## src/rtl/tmds_pkg.sv

```systemverilog
// Shared TMDS constants: symbol-class codes, control tokens, guard bands and the
// TERC4 table, all stored in tmds[9:0] order (bit 0 leaves the serialiser first).
package tmds_pkg;

  localparam int DISP_W = 5;

  localparam logic [2:0] MODE_CTRL   = 3'd0;
  localparam logic [2:0] MODE_VIDEO  = 3'd1;
  localparam logic [2:0] MODE_VGUARD = 3'd2;
  localparam logic [2:0] MODE_DGUARD = 3'd3;
  localparam logic [2:0] MODE_TERC4  = 3'd4;

  // Indexed by {C1,C0}; each entry is the transmit string bit-reversed.
  localparam logic [3:0][9:0] CTRL_TOKEN = {
    10'b1010101011,   // 11
    10'b0101010100,   // 10
    10'b0010101011,   // 01
    10'b1101010100    // 00
  };

  localparam logic [9:0] VGUARD_0_2 = 10'b0011001101;
  localparam logic [9:0] VGUARD_1   = 10'b1100110010;
  localparam logic [9:0] DGUARD_1_2 = 10'b1100110010;

  localparam logic [15:0][9:0] TERC4_LUT = {
    10'b1100001101,   // 15
    10'b1100011010,   // 14
    10'b1000111001,   // 13
    10'b0111000101,   // 12
    10'b0110001101,   // 11
    10'b0011100110,   // 10
    10'b1001110010,   // 9
    10'b0011001101,   // 8
    10'b0011110010,   // 7
    10'b0111000110,   // 6
    10'b0111100010,   // 5
    10'b1000111010,   // 4
    10'b0100011101,   // 3
    10'b0010011101,   // 2
    10'b1100011001,   // 1
    10'b0011100101    // 0
  };

  // Ones minus zeros of an 8-bit word, range -8..+8.
  function automatic logic signed [DISP_W-1:0] disparity(input logic [7:0] b);
    logic [3:0]        n1;
    logic [DISP_W-1:0] two_n1;
    n1 = '0;
    for (int i = 0; i < 8; i++) n1 = n1 + 4'(b[i]);
    two_n1 = {n1, 1'b0};
    return $signed(two_n1 - 5'd8);
  endfunction

endpackage

```

## src/rtl/tmds_terc4.sv

```systemverilog
// TERC4 data-island lookup: one 4-bit nibble to one 10-bit symbol, purely combinational.
module tmds_terc4
  import tmds_pkg::*;
(
  input  logic [3:0] nibble,
  output logic [9:0] sym
);

  assign sym = TERC4_LUT[nibble];

endmodule

```

## src/rtl/tmds_stage_2.sv

```systemverilog
// DC-balancing back half of a TMDS channel encoder with a fixed two-stage pipeline.
// Define TMDS_DATA_ISLAND_EN to enable the TERC4 / data-guard path.
module tmds_stage_2
  import tmds_pkg::*;
#(
  parameter int CHANNEL = 0
) (
  input  logic       clk,
  input  logic       rst_n,
  input  logic [2:0] mode,
  input  logic [8:0] q_m,
  input  logic [1:0] ctrl,
  input  logic [3:0] aux_d,
  output logic [9:0] tmds
);

  localparam logic [9:0] VGUARD_SYM = (CHANNEL == 1) ? VGUARD_1 : VGUARD_0_2;

  logic [2:0]               mode_a;
  logic [8:0]               q_m_a;
  logic [1:0]               ctrl_a;
  logic signed [DISP_W-1:0] d_a;
  logic signed [DISP_W-1:0] cnt;
  logic signed [DISP_W-1:0] cnt_nxt;
  logic signed [DISP_W-1:0] two_q8;
  logic signed [DISP_W-1:0] two_nq8;
  logic [9:0]               sym;

  // Stage A: register the inputs and pre-compute the word disparity.
  // NOTE: reset is synchronous, so only the clock edge appears in the sensitivity list.
  always_ff @(posedge clk) begin
    if (!rst_n) begin
      // NOTE: non-blocking assignments keep every register sampling pre-edge values.
      mode_a <= MODE_CTRL;
      ctrl_a <= 2'b00;
      q_m_a  <= '0;
      d_a    <= '0;
    end else begin
      mode_a <= mode;
      ctrl_a <= ctrl;
      q_m_a  <= q_m;
      d_a    <= disparity(q_m[7:0]);
    end
  end

`ifdef TMDS_DATA_ISLAND_EN
  logic [3:0] aux_a;
  logic [9:0] terc4_sym;

  always_ff @(posedge clk) begin
    if (!rst_n) aux_a <= '0;
    else        aux_a <= aux_d;
  end

  tmds_terc4 u_terc4 (
    .nibble (aux_a),
    .sym    (terc4_sym)
  );
`else
  logic unused_aux;
  assign unused_aux = ^aux_d;
`endif

  assign two_q8  = {3'b000, q_m_a[8], 1'b0};
  assign two_nq8 = {3'b000, ~q_m_a[8], 1'b0};

  // Stage B symbol select; any non-VIDEO symbol clears the running disparity.
  always_comb begin
    // NOTE: defaults first so every path assigns every output and no latch is inferred.
    sym     = CTRL_TOKEN[ctrl_a];
    cnt_nxt = '0;
    case (mode_a)
      MODE_VIDEO: begin
        if (cnt == '0 || d_a == '0) begin
          sym     = {~q_m_a[8], q_m_a[8], q_m_a[8] ? q_m_a[7:0] : ~q_m_a[7:0]};
          cnt_nxt = q_m_a[8] ? cnt + d_a : cnt - d_a;
        end else if (cnt[DISP_W-1] == d_a[DISP_W-1]) begin
          // Same sign: invert the data to pull the running disparity back toward zero.
          sym     = {1'b1, q_m_a[8], ~q_m_a[7:0]};
          cnt_nxt = cnt + two_q8 - d_a;
        end else begin
          sym     = {1'b0, q_m_a[8], q_m_a[7:0]};
          cnt_nxt = cnt - two_nq8 + d_a;
        end
      end
      MODE_VGUARD: sym = VGUARD_SYM;
`ifdef TMDS_DATA_ISLAND_EN
      MODE_DGUARD: sym = (CHANNEL == 0) ? terc4_sym : DGUARD_1_2;
      MODE_TERC4:  sym = terc4_sym;
`else
      MODE_DGUARD, MODE_TERC4: sym = CTRL_TOKEN[ctrl_a];
`endif
      default: sym = CTRL_TOKEN[ctrl_a];
    endcase
  end

  always_ff @(posedge clk) begin
    if (!rst_n) begin
      tmds <= CTRL_TOKEN[2'b00];
      cnt  <= '0;
    end else begin
      tmds <= sym;
      cnt  <= cnt_nxt;
    end
  end

endmodule
```

## config.mk

```make
export PLATFORM = ihp-sg13g2
export DESIGN_NAME = tmds_stage_2
export DESIGN_NICKNAME = d
export VERILOG_FILES = /design/src/rtl/tmds_pkg.sv /design/src/rtl/tmds_terc4.sv /design/src/rtl/tmds_stage_2.sv
export SDC_FILE = /design/constraint.sdc
export NUM_CORES = 1
export LEC_CHECK = 0
export BUFFER_PORTS_ARGS = -buffer_cell sg13g2_buf_4
export CAP_MARGIN = 40
export CORE_UTILIZATION = 62
export DETAILED_ROUTE_END_ITERATION = 10
export HOLD_SLACK_MARGIN = 0.03
export PLACE_DENSITY_LB_ADDON = 0.2
export RECOVER_POWER = 100
export SKIP_LAST_GASP = 1
export SYNTH_ARGS = -nofsm -noshare
export SYNTH_HDL_FRONTEND = slang
export SYNTH_HIERARCHICAL = 1
export SYNTH_SLANG_ARGS = --single-unit
```

## constraint.sdc

```tcl
create_clock -name clk -period 3.47 [get_ports clk]
set_input_delay 0.5205 -clock clk [delete_from_list [all_inputs] [get_ports clk]]
set_output_delay 0.5205 -clock clk [all_outputs]
set_load 0.1 [all_outputs]
```

==> results of run 1 <==
==> area by class of cell <==
class                           count  area (um2)
Clock buffer                        9       130.6
Timing Repair Buffer               35       348.4
Tie cell                           32       232.2
Fill cell                         247        1250
Multi-Input combinational cell    167        1718
Inverter                            5       27.22
Sequential cell                    32        1568
==> through the flow <==
stage                     instances  power [uW]
final                           280       910.4
after global placement          271       743.6
after floorplan                 245       699.7
after CTS                       280       922.5
after detailed placement        271       749.8
after global routing            280       953.0
==> registers in the layout (all words and copies together) (netlist names) <==
register	count
d_a	4
cnt	4
mode_a	3
tmds	10
ctrl_a	2
q_m_a	9
==> worst max path at each step <==
stage / from / endpoint / slack, ps / cells past startpoint
floorplan: q_m[6] / d_a[3]$_SDFF_PN0_ / 1880 / 7
global placement: q_m[6] / d_a[3]$_SDFF_PN0_ / 1730 / 9
detailed placement: q_m[6] / d_a[3]$_SDFF_PN0_ / 1690 / 9
CTS: q_m[6] / d_a[3]$_SDFF_PN0_ / 1920 / 9
global route: cnt[2]$_SDFF_PN0_ / tmds[0]$_SDFF_PN0_ / 1730 / 8
finish: q_m[6] / d_a[3]$_SDFF_PN0_ / 1830 / 9
==> cell usage in the layout, fill, tap and decap left out, types with 7 or more instances in the layout <==
cell type	netlist	final
nor3_1	8	8
o21ai_1	13	13
nor2_1	15	15
buf_1	8	22
nand2_1	14	14
tiehi	1	32
a21oi_1	14	16
xnor2_1	20	20
and2_1	18	18
dfrbpq_1	32	32
buf_4	0	22
a21o_1	10	10
nand3_1	9	9
nand2b_1	7	7
==> metal layers <==
metal	GRT usage	wire length (um)	vias to the layer above
Metal1	-	-	870
Metal2	0.1740	2841	651
Metal3	0.09418	2136	55
Metal4	0.003617	282	0
Metal5	0	0	-
==> power by group through the flow <==
stage                     registers [uW]  logic [uW]  clock network, uW
after global routing                 540         220                193
after floorplan                      567         133                  0
after global placement               542         201                  0
final                                538         201                171
after detailed placement             543         207                  0
after CTS                            539         207                177
==> kinds of logic after synthesis <==
| family | count (synthesis) | share of synthesized area |
|---|---|---|
| other cells | 1 | 0.002129 |
| buf+inv | 14 | 0.02768 |
| flops | 32 | 0.4598 |
| compound gates | 47 | 0.1463 |
| xor+xnor | 24 | 0.1022 |
| mux | 1 | 0.005322 |
| simple gates | 95 | 0.2565 |
==> worst register-to-register path, delay by kind of cell, from the launching register on <==
| kind | cells | stage delay [ps] |
|---|---|---|
| flip-flops | 1 | 240 |
| buffers and inverters | 1 | 220 |
| AO/OA/AOI/OAI | 2 | 230 |
| AND/OR/NAND/NOR | 3 | 660 |
| XOR/XNOR | 1 | 140 |
==> metrics.csv, run 1 <==
metric;value;unit
status;complete, no violations;
Clock Tree Root;buf_4;
Clock Skews;5.584;ps
Final Hold Viols;0;
Vias per Instance;5.629;
Flop pwr share;0.591;
clock buffer depth;2;
Leak;0.09563;uW
Congestion Overflow GR;0;
Cell Area, Placed;0.004003;mm2
Die Height;109.2;um
ant diodes;0;
initial antenna violation count;0;
quantity of I/O buffers inserted on ports;25;
power density cells;226.2;mW/mm2
DR vias;1576;
number of global-route vias before repair;1522;
io pins;30;
area leader, netlist;dfrbpq_1;
hold_sp;q_m_a[3]$_SDFF_PN0_;
CP Buf/Inv Count;2;
Primary FF master, synth;dfrbpq_1;
cell mode on critical path;xnor2_1;
1st-pass router iterations;4;
clock power share;0.188;
DP Worst Slack;1692;ps
total die area;0.01191;mm2
synth-to-layout area growth;18.04;%
Final Hold Slack;371.8;ps
TritonCTS Buffers;9;
GRT Total Usage;0.06512;
fin nets;302;
Reg2Reg Depth;7;
post-synthesis register bit count;32;
CTS tree;built;
clock slew at reported path FFs;40;ps
initial core utilization;0.6464;
most common cell in the netlist;dfrbpq_1;
Internal Power;698.3;uW
WHS Path Cells;3;
Routability Congestion;0.4856;
final instance area;0.004024;mm2
Final Core Density;0.7630;
Tapcells;0;
PnR worst setup slack;1829;ps
Worst slew margin;0.8308;
Final ANT Viol Nets;0;
setup bufs post-CTS;0;
Post-Route WL;5260;um
Hold WC Path Type;reg -> reg;
Final period util;0.4730;
Sw Share;0.2329;
Core Region;0.005274;mm2
residual DRC count;0;
CP max-delay cell;mux2_1;
Sw Pwr;212.1;uW
dominant cells by area after synthesis;dfrbpq_1 46%, xnor2_1 8.5%, and2_1 4.8%;
number of DRC markers in iteration 0;95;
critical path required time;3570;ps
Seq/Total Area, Yosys;0.4598;
hold endpoint;tmds[3]$_SDFF_PN0_;
Final min period;1641;ps
Mean Syn Cell Area;15.93;um2
post-DR wirelength/cell;18.79;um
CP Launch Type;input pin;
Comb pwr share;0.221;
Max-Cap Viols;0;
Peak VDD IR;0.002699;V
CP max FO;7;
Netlist cell types;30;
die extent in x;109.2;um
DP HPWL;4017;um
Synth top area share;0.4598;
Fmax;609.2;MHz
setup TNS;0;ps
Clk Latency, worst-skew pair;220;ps
largest net degree at the start of global routing;9;
Rows;19;
Ys Warns;3;
RSZ-0062 raised after global routing;false;
post-CTS sizing;0;
Pins Over Slew Limit;0;
H-tree depth;3;
global-route wire length before repair;8712;um
max-fanout violation count;0;
Reg2Reg Setup Slack;1840;ps
worst-path cell chain;buf_1 -> xnor2_1 -> xnor2_1 -> xnor2_1 -> buf_1 -> xnor2_1 -> or3_1 -> a21oi_1 -> mux2_1;
share of cells above drive strength 1;0.08214;
WS Path Type;in -> reg;
CTS Hold Bufs;0;
Top delay family on crit path;XOR/XNOR gates;
worst reg2reg path endpoint;tmds[7]$_SDFF_PN0_;
critical path endpoint category;flip-flop;
Tightest Pin Transition;424.3;ps
synth cell count leaders;32 x dfrbpq_1, 20 x xnor2_1, 18 x and2_1;
mapped cell area;0.003409;mm2
r2r startpoint;cnt[2]$_SDFF_PN0_;
number of clock sinks;32;
Max stage delay on crit path;180;ps
Mapped Cells;214;
final setup fails;0;
Worst Path Arrival;1740;ps
No activity file was read; power rests on OpenSTA's default activity.
==> run 2: changes to the inputs <==
--- a/config.mk
+++ b/config.mk
@@ -7,7 +7,7 @@
 export LEC_CHECK = 0
 export BUFFER_PORTS_ARGS = -buffer_cell sg13g2_buf_4
 export CAP_MARGIN = 40
-export CORE_UTILIZATION = 62
+export CORE_UTILIZATION = 57
 export DETAILED_ROUTE_END_ITERATION = 10
 export HOLD_SLACK_MARGIN = 0.03
 export PLACE_DENSITY_LB_ADDON = 0.2
==> constraint.sdc (replaced) <==
create_clock -name clk -period 1.7 [get_ports clk]
set_input_delay 0.255 -clock clk [delete_from_list [all_inputs] [get_ports clk]]
set_output_delay 0.255 -clock clk [all_outputs]
set_load 0.1 [all_outputs]
==> metrics.csv, run 2 (synthesis gave the netlist of run 1 again) <==
metric;value;unit
largest net degree at the start of global routing;9;
total die area;0.01262;mm2
TritonCTS Buffers;9;
Sw Pwr;436.5;uW
CTS tree;built;
number of clock sinks;32;
Clock Skews;4.453;ps
Metal4 Wirelength;293;um
setup TNS;0;ps
clock slew at reported path FFs;40;ps
Worst slew margin;0.8280;
power density cells;460.4;mW/mm2
io pins;30;
DR vias;1591;
1st-pass router iterations;4;
Final ANT Viol Nets;0;
Flop pwr share;0.590;
# fillers;298;
RSZ-0062 raised after global routing;false;
CP Launch Type;flip-flop;
Fmax;668.8;MHz
setup bufs post-CTS;0;
critical path required time;1780;ps
Worst Path Arrival;1580;ps
Total Power;1864;uW
DP HPWL;4459;um
Pins Over Slew Limit;0;
Largest regs;tmds: 10 flops, q_m_a: 9 flops;
Clock Tree Root;buf_4;
post-DR wirelength/cell;19.49;um
number of global-route vias before repair;1531;
Peak VDD IR;0.006381;V
Final period util;0.8795;
Final Hold Viols;0;
Vias per Instance;5.662;
quantity of I/O buffers inserted on ports;25;
global-route wire length before repair;8992;um
routed wl Metal3;2140;um
register area;0.001568;mm2
status;complete, no violations;
Routed Metal2 length;3045;um
WS Path Type;reg -> reg;
highest-count cells in the layout ignoring fill and taps;32 x dfrbpq_1, 32 x tiehi, 23 x buf_1, 22 x buf_4, 20 x xnor2_1;
H-tree depth;3;
initial core utilization;0.5872;
Comb pwr share;0.224;
ant diodes;0;
Post-Route WL;5478;um
Core Region;0.005806;mm2
share of cells above drive strength 1;0.08897;
Tightest Pin Transition;431.4;ps
CTS Hold Bufs;0;
Leak;0.1281;uW
max FFs per register;10;
Tapcells;0;
Internal Power;1427;uW
post-CTS sizing;0;
clock buffer depth;2;
number of DRC markers in iteration 0;79;
Die Height;112.3;um
largest reg by FF count;tmds;
Multi-input gate area;0.001735;mm2
Sw Share;0.2343;
clock power share;0.186;
die extent in x;112.3;um
initial antenna violation count;0;
Clk Latency, worst-skew pair;210;ps
Routability Congestion;0.4858;
CP max FO;8;
max-fanout violation count;0;
fin nets;303;
Hold WC Path Type;in -> reg;
Congestion Overflow GR;0;
Final min period;1495;ps
Max-Cap Viols;0;
final setup fails;0;
synth-to-layout area growth;18.73;%
GRT Total Usage;0.06536;
Rows;20;
residual DRC count;0;
critical path endpoint category;flip-flop;
[run 2: layout make-up]
cell class / count / area share
Multi-Input combinational cell: 167 / 0.4285
Inverter: 5 / 0.006723
Tie cell: 32 / 0.05737
Clock buffer: 9 / 0.03227
Sequential cell: 32 / 0.3873
Timing Repair Buffer: 36 / 0.08785
[run 2: power groups by stage]
| stage | Sequential [uW] | Combinational [uW] | Clock [uW] |
|---|---|---|---|
| final | 1100 | 417 | 347 |
| after global routing | 1100 | 457 | 387 |
| after CTS | 1100 | 429 | 360 |
| after detailed placement | 1110 | 426 | 0 |
| after global placement | 1110 | 412 | 0 |
| after floorplan | 1160 | 271 | 0 |
[run 2: worst max-delay path: stages, from the launching register on]
cell	delay, ps
dfrbpq_1	280
nor4_2	110
nor2_1	250
nor2_1	100
a21oi_2	90
buf_1	210
xnor2_1	150
nand2_1	80
a21oi_1	90
[run 2: through the flow]
step	hold WS [ps]	cell area [um2]	instances	utilization	worst slack (ps)
2_1_floorplan	322.3	3634	245	-	372.7
3_3_place_gp	346.6	4010	272	0.6906	245.6
3_5_place_dp	360.8	4010	272	0.6906	220.7
4_1_cts	181.8	4140	281	0.7131	204.8
5_1_grt	174.4	4048	281	0.6972	65.22
6_report	193.0	4048	281	0.6972	204.9
[run 2: final timing paths]
| path | end | slack, ps | cells after the start | startpoint |
|---|---|---|---|---|
| max | tmds[5]$_SDFF_PN0_ | 200 | 8 | cnt[2]$_SDFF_PN0_ |
| max reg2reg | tmds[5]$_SDFF_PN0_ | 200 | 8 | cnt[2]$_SDFF_PN0_ |
| min reg2reg | tmds[6]$_SDFF_PN1_ | 370 | 2 | q_m_a[6]$_SDFF_PN0_ |
| min | ctrl_a[0]$_SDFF_PN0_ | 190 | 2 | ctrl[0] |
[run 2: per-layer routing]
layer	global-route usage	vias to the layer above	part of all wire
Metal4	0.002312	0	0.053
Metal5	0	-	0
Metal2	0.1784	660	0.56
Metal3	0.09217	56	0.39
Metal1	-	875	-
==> run 3: changes to the inputs <==
--- a/config.mk
+++ b/config.mk
@@ -10,7 +10,7 @@
 export CORE_UTILIZATION = 57
 export DETAILED_ROUTE_END_ITERATION = 10
 export HOLD_SLACK_MARGIN = 0.03
-export PLACE_DENSITY_LB_ADDON = 0.2
+export PLACE_DENSITY = 0.9
 export RECOVER_POWER = 100
 export SKIP_LAST_GASP = 1
 export SYNTH_ARGS = -nofsm -noshare
==> metrics.csv, run 3 (synthesis gave the netlist of run 1 again) <==
metric;value;unit
status;complete, no violations;
worst reg2reg path endpoint;tmds[5]$_SDFF_PN0_;
Final ANT Viol Nets;0;
Largest regs;tmds: 10 flops, q_m_a: 9 flops;
WS Path Type;reg -> reg;
quantity of I/O buffers inserted on ports;25;
final setup fails;0;
GRT Total Usage;0.06047;
synth-to-layout area growth;18.36;%
number of DRC markers in iteration 0;89;
Clk Latency, worst-skew pair;210;ps
global-route wire length before repair;8503;um
H-tree depth;3;
final instance area;0.004035;mm2
critical path required time;1790;ps
clock slew at reported path FFs;30;ps
Cell Area, Placed;0.004003;mm2
DR vias;1589;
Worst slew margin;0.8293;
Hold WC Path Type;in -> reg;
critical path endpoint category;flip-flop;
post-CTS sizing;0;
Top Metal Used;Metal4;
die extent in x;112.3;um
Routed Metal2 length;2787;um
Tightest Pin Transition;428.1;ps
Placed Cells;271;
largest net degree at the start of global routing;9;
CTS tree;built;
share of cells above drive strength 1;0.08571;
1st-pass router iterations;4;
post-DR wirelength/cell;18.08;um
CP max FO;8;
fin nets;302;
largest reg by FF count;tmds;
Post-Layout Cell Count;280;
Routability Congestion;0.4854;
Tapcells;0;
initial core utilization;0.5872;
r2r startpoint;d_a[2]$_SDFF_PN0_;
hold endpoint;ctrl_a[1]$_SDFF_PN0_;
clock buffer depth;2;
Vias per Instance;5.675;
Metal4 Wirelength;175;um
setup TNS;0;ps
number of global-route vias before repair;1539;
number of clock sinks;32;
Fmax;687.4;MHz
Clock Skews;1.688;ps
DP HPWL;4069;um
CP Launch Type;flip-flop;
Peak VDD IR;0.004396;V
max-fanout violation count;0;
Max-Cap Viols;0;
Core Region;0.005806;mm2
CTS Hold Bufs;0;
Pins Over Slew Limit;0;
Clock Tree Root;buf_4;
Final period util;0.8557;
Final Core Density;0.6950;
Worst Path Arrival;1540;ps
Final Hold Viols;0;
clock power share;0.185;
total die area;0.01262;mm2
io pins;30;
power density cells;458.6;mW/mm2
Comb pwr share;0.222;
Post-Route WL;5063;um
RSZ-0062 raised after global routing;false;
hold_sp;ctrl[1];
Flop pwr share;0.593;
Reg2Reg Setup Slack;250;ps
TritonCTS Buffers;9;
Sw Pwr;424.2;uW
Sw Share;0.2292;
WHS Path Cells;2;
Final min period;1455;ps
ant diodes;0;
highest-count cells in the layout ignoring fill and taps;32 x dfrbpq_1, 32 x tiehi, 22 x buf_4, 22 x buf_1, 20 x xnor2_1;
setup bufs post-CTS;0;
Rows;20;
routed wl Metal3;2100;um
Congestion Overflow GR;0;
Final Hold Slack;193.2;ps
initial antenna violation count;0;
Reg2Reg Depth;7;
Internal Power;1426;uW
max FFs per register;10;
Leak;0.1310;uW
residual DRC count;0;
Die Height;112.3;um
[run 3: cell types whose count changed in the layout (fill, tap and decap cells not counted)]
cell | previous run | this run
buf_1 | 23 | 22
a21oi_1 | 15 | 16
a21oi_2 | 1 | 0
[run 3: metrics by stage]
| step | power [uW] | setup slack (ps) |
|---|---|---|
| after detailed placement | 1528 | 224.7 |
| after CTS | 1875 | 258.0 |
| final | 1850 | 245.2 |
| after floorplan | 1428 | 372.7 |
| after global placement | 1517 | 266.2 |
| after global routing | 1938 | 111.5 |
[run 3: per-layer routing]
metal / vias to the layer above / global-route usage
Metal2: 680 / 0.1607
Metal5: - / 0
Metal1: 872 / -
Metal4: 0 / 0.001927
Metal3: 37 / 0.08870
[run 3: how the worst max path moves through the flow]
| stage | from | to | slack (ps) | cells after the start |
|---|---|---|---|---|
| after global routing | d_a[2]$_SDFF_PN0_ | tmds[3]$_SDFF_PN0_ | 110 | 7 |
| after global placement | q_m[5] | d_a[3]$_SDFF_PN0_ | 270 | 8 |
| after CTS | cnt[2]$_SDFF_PN0_ | cnt[4]$_SDFF_PN0_ | 260 | 7 |
| after detailed placement | q_m[6] | d_a[2]$_SDFF_PN0_ | 220 | 9 |
| final | d_a[2]$_SDFF_PN0_ | tmds[5]$_SDFF_PN0_ | 250 | 7 |
| after floorplan | q_m[6] | d_a[3]$_SDFF_PN0_ | 370 | 7 |
[run 3: power by group through the flow]
stage	sequential (uW)	combinational, uW	clock (uW)
2_1_floorplan	1160	271	0
4_1_cts	1100	422	354
3_5_place_dp	1110	420	0
5_1_grt	1100	450	387
6_report	1100	411	342
3_3_place_gp	1110	410	0
[run 3: area by class of cell]
cell class	instances	area [um2]
multi-input cells	167	1729
flip-flops and latches	32	1568
clock buffers	9	130.6
inverters	5	27.22
repair buffers	35	348.4
tie cells	32	232.2
fillers	285	1771
[run 3: critical path, cell delays in order (launching register included)]
cell and delay [ps]:
dfrbpq_1 230, nor4_1 260, nor2_1 210, a21oi_1 130, buf_1 210, xnor2_1 140
nand2_1 80, a21oi_1 80
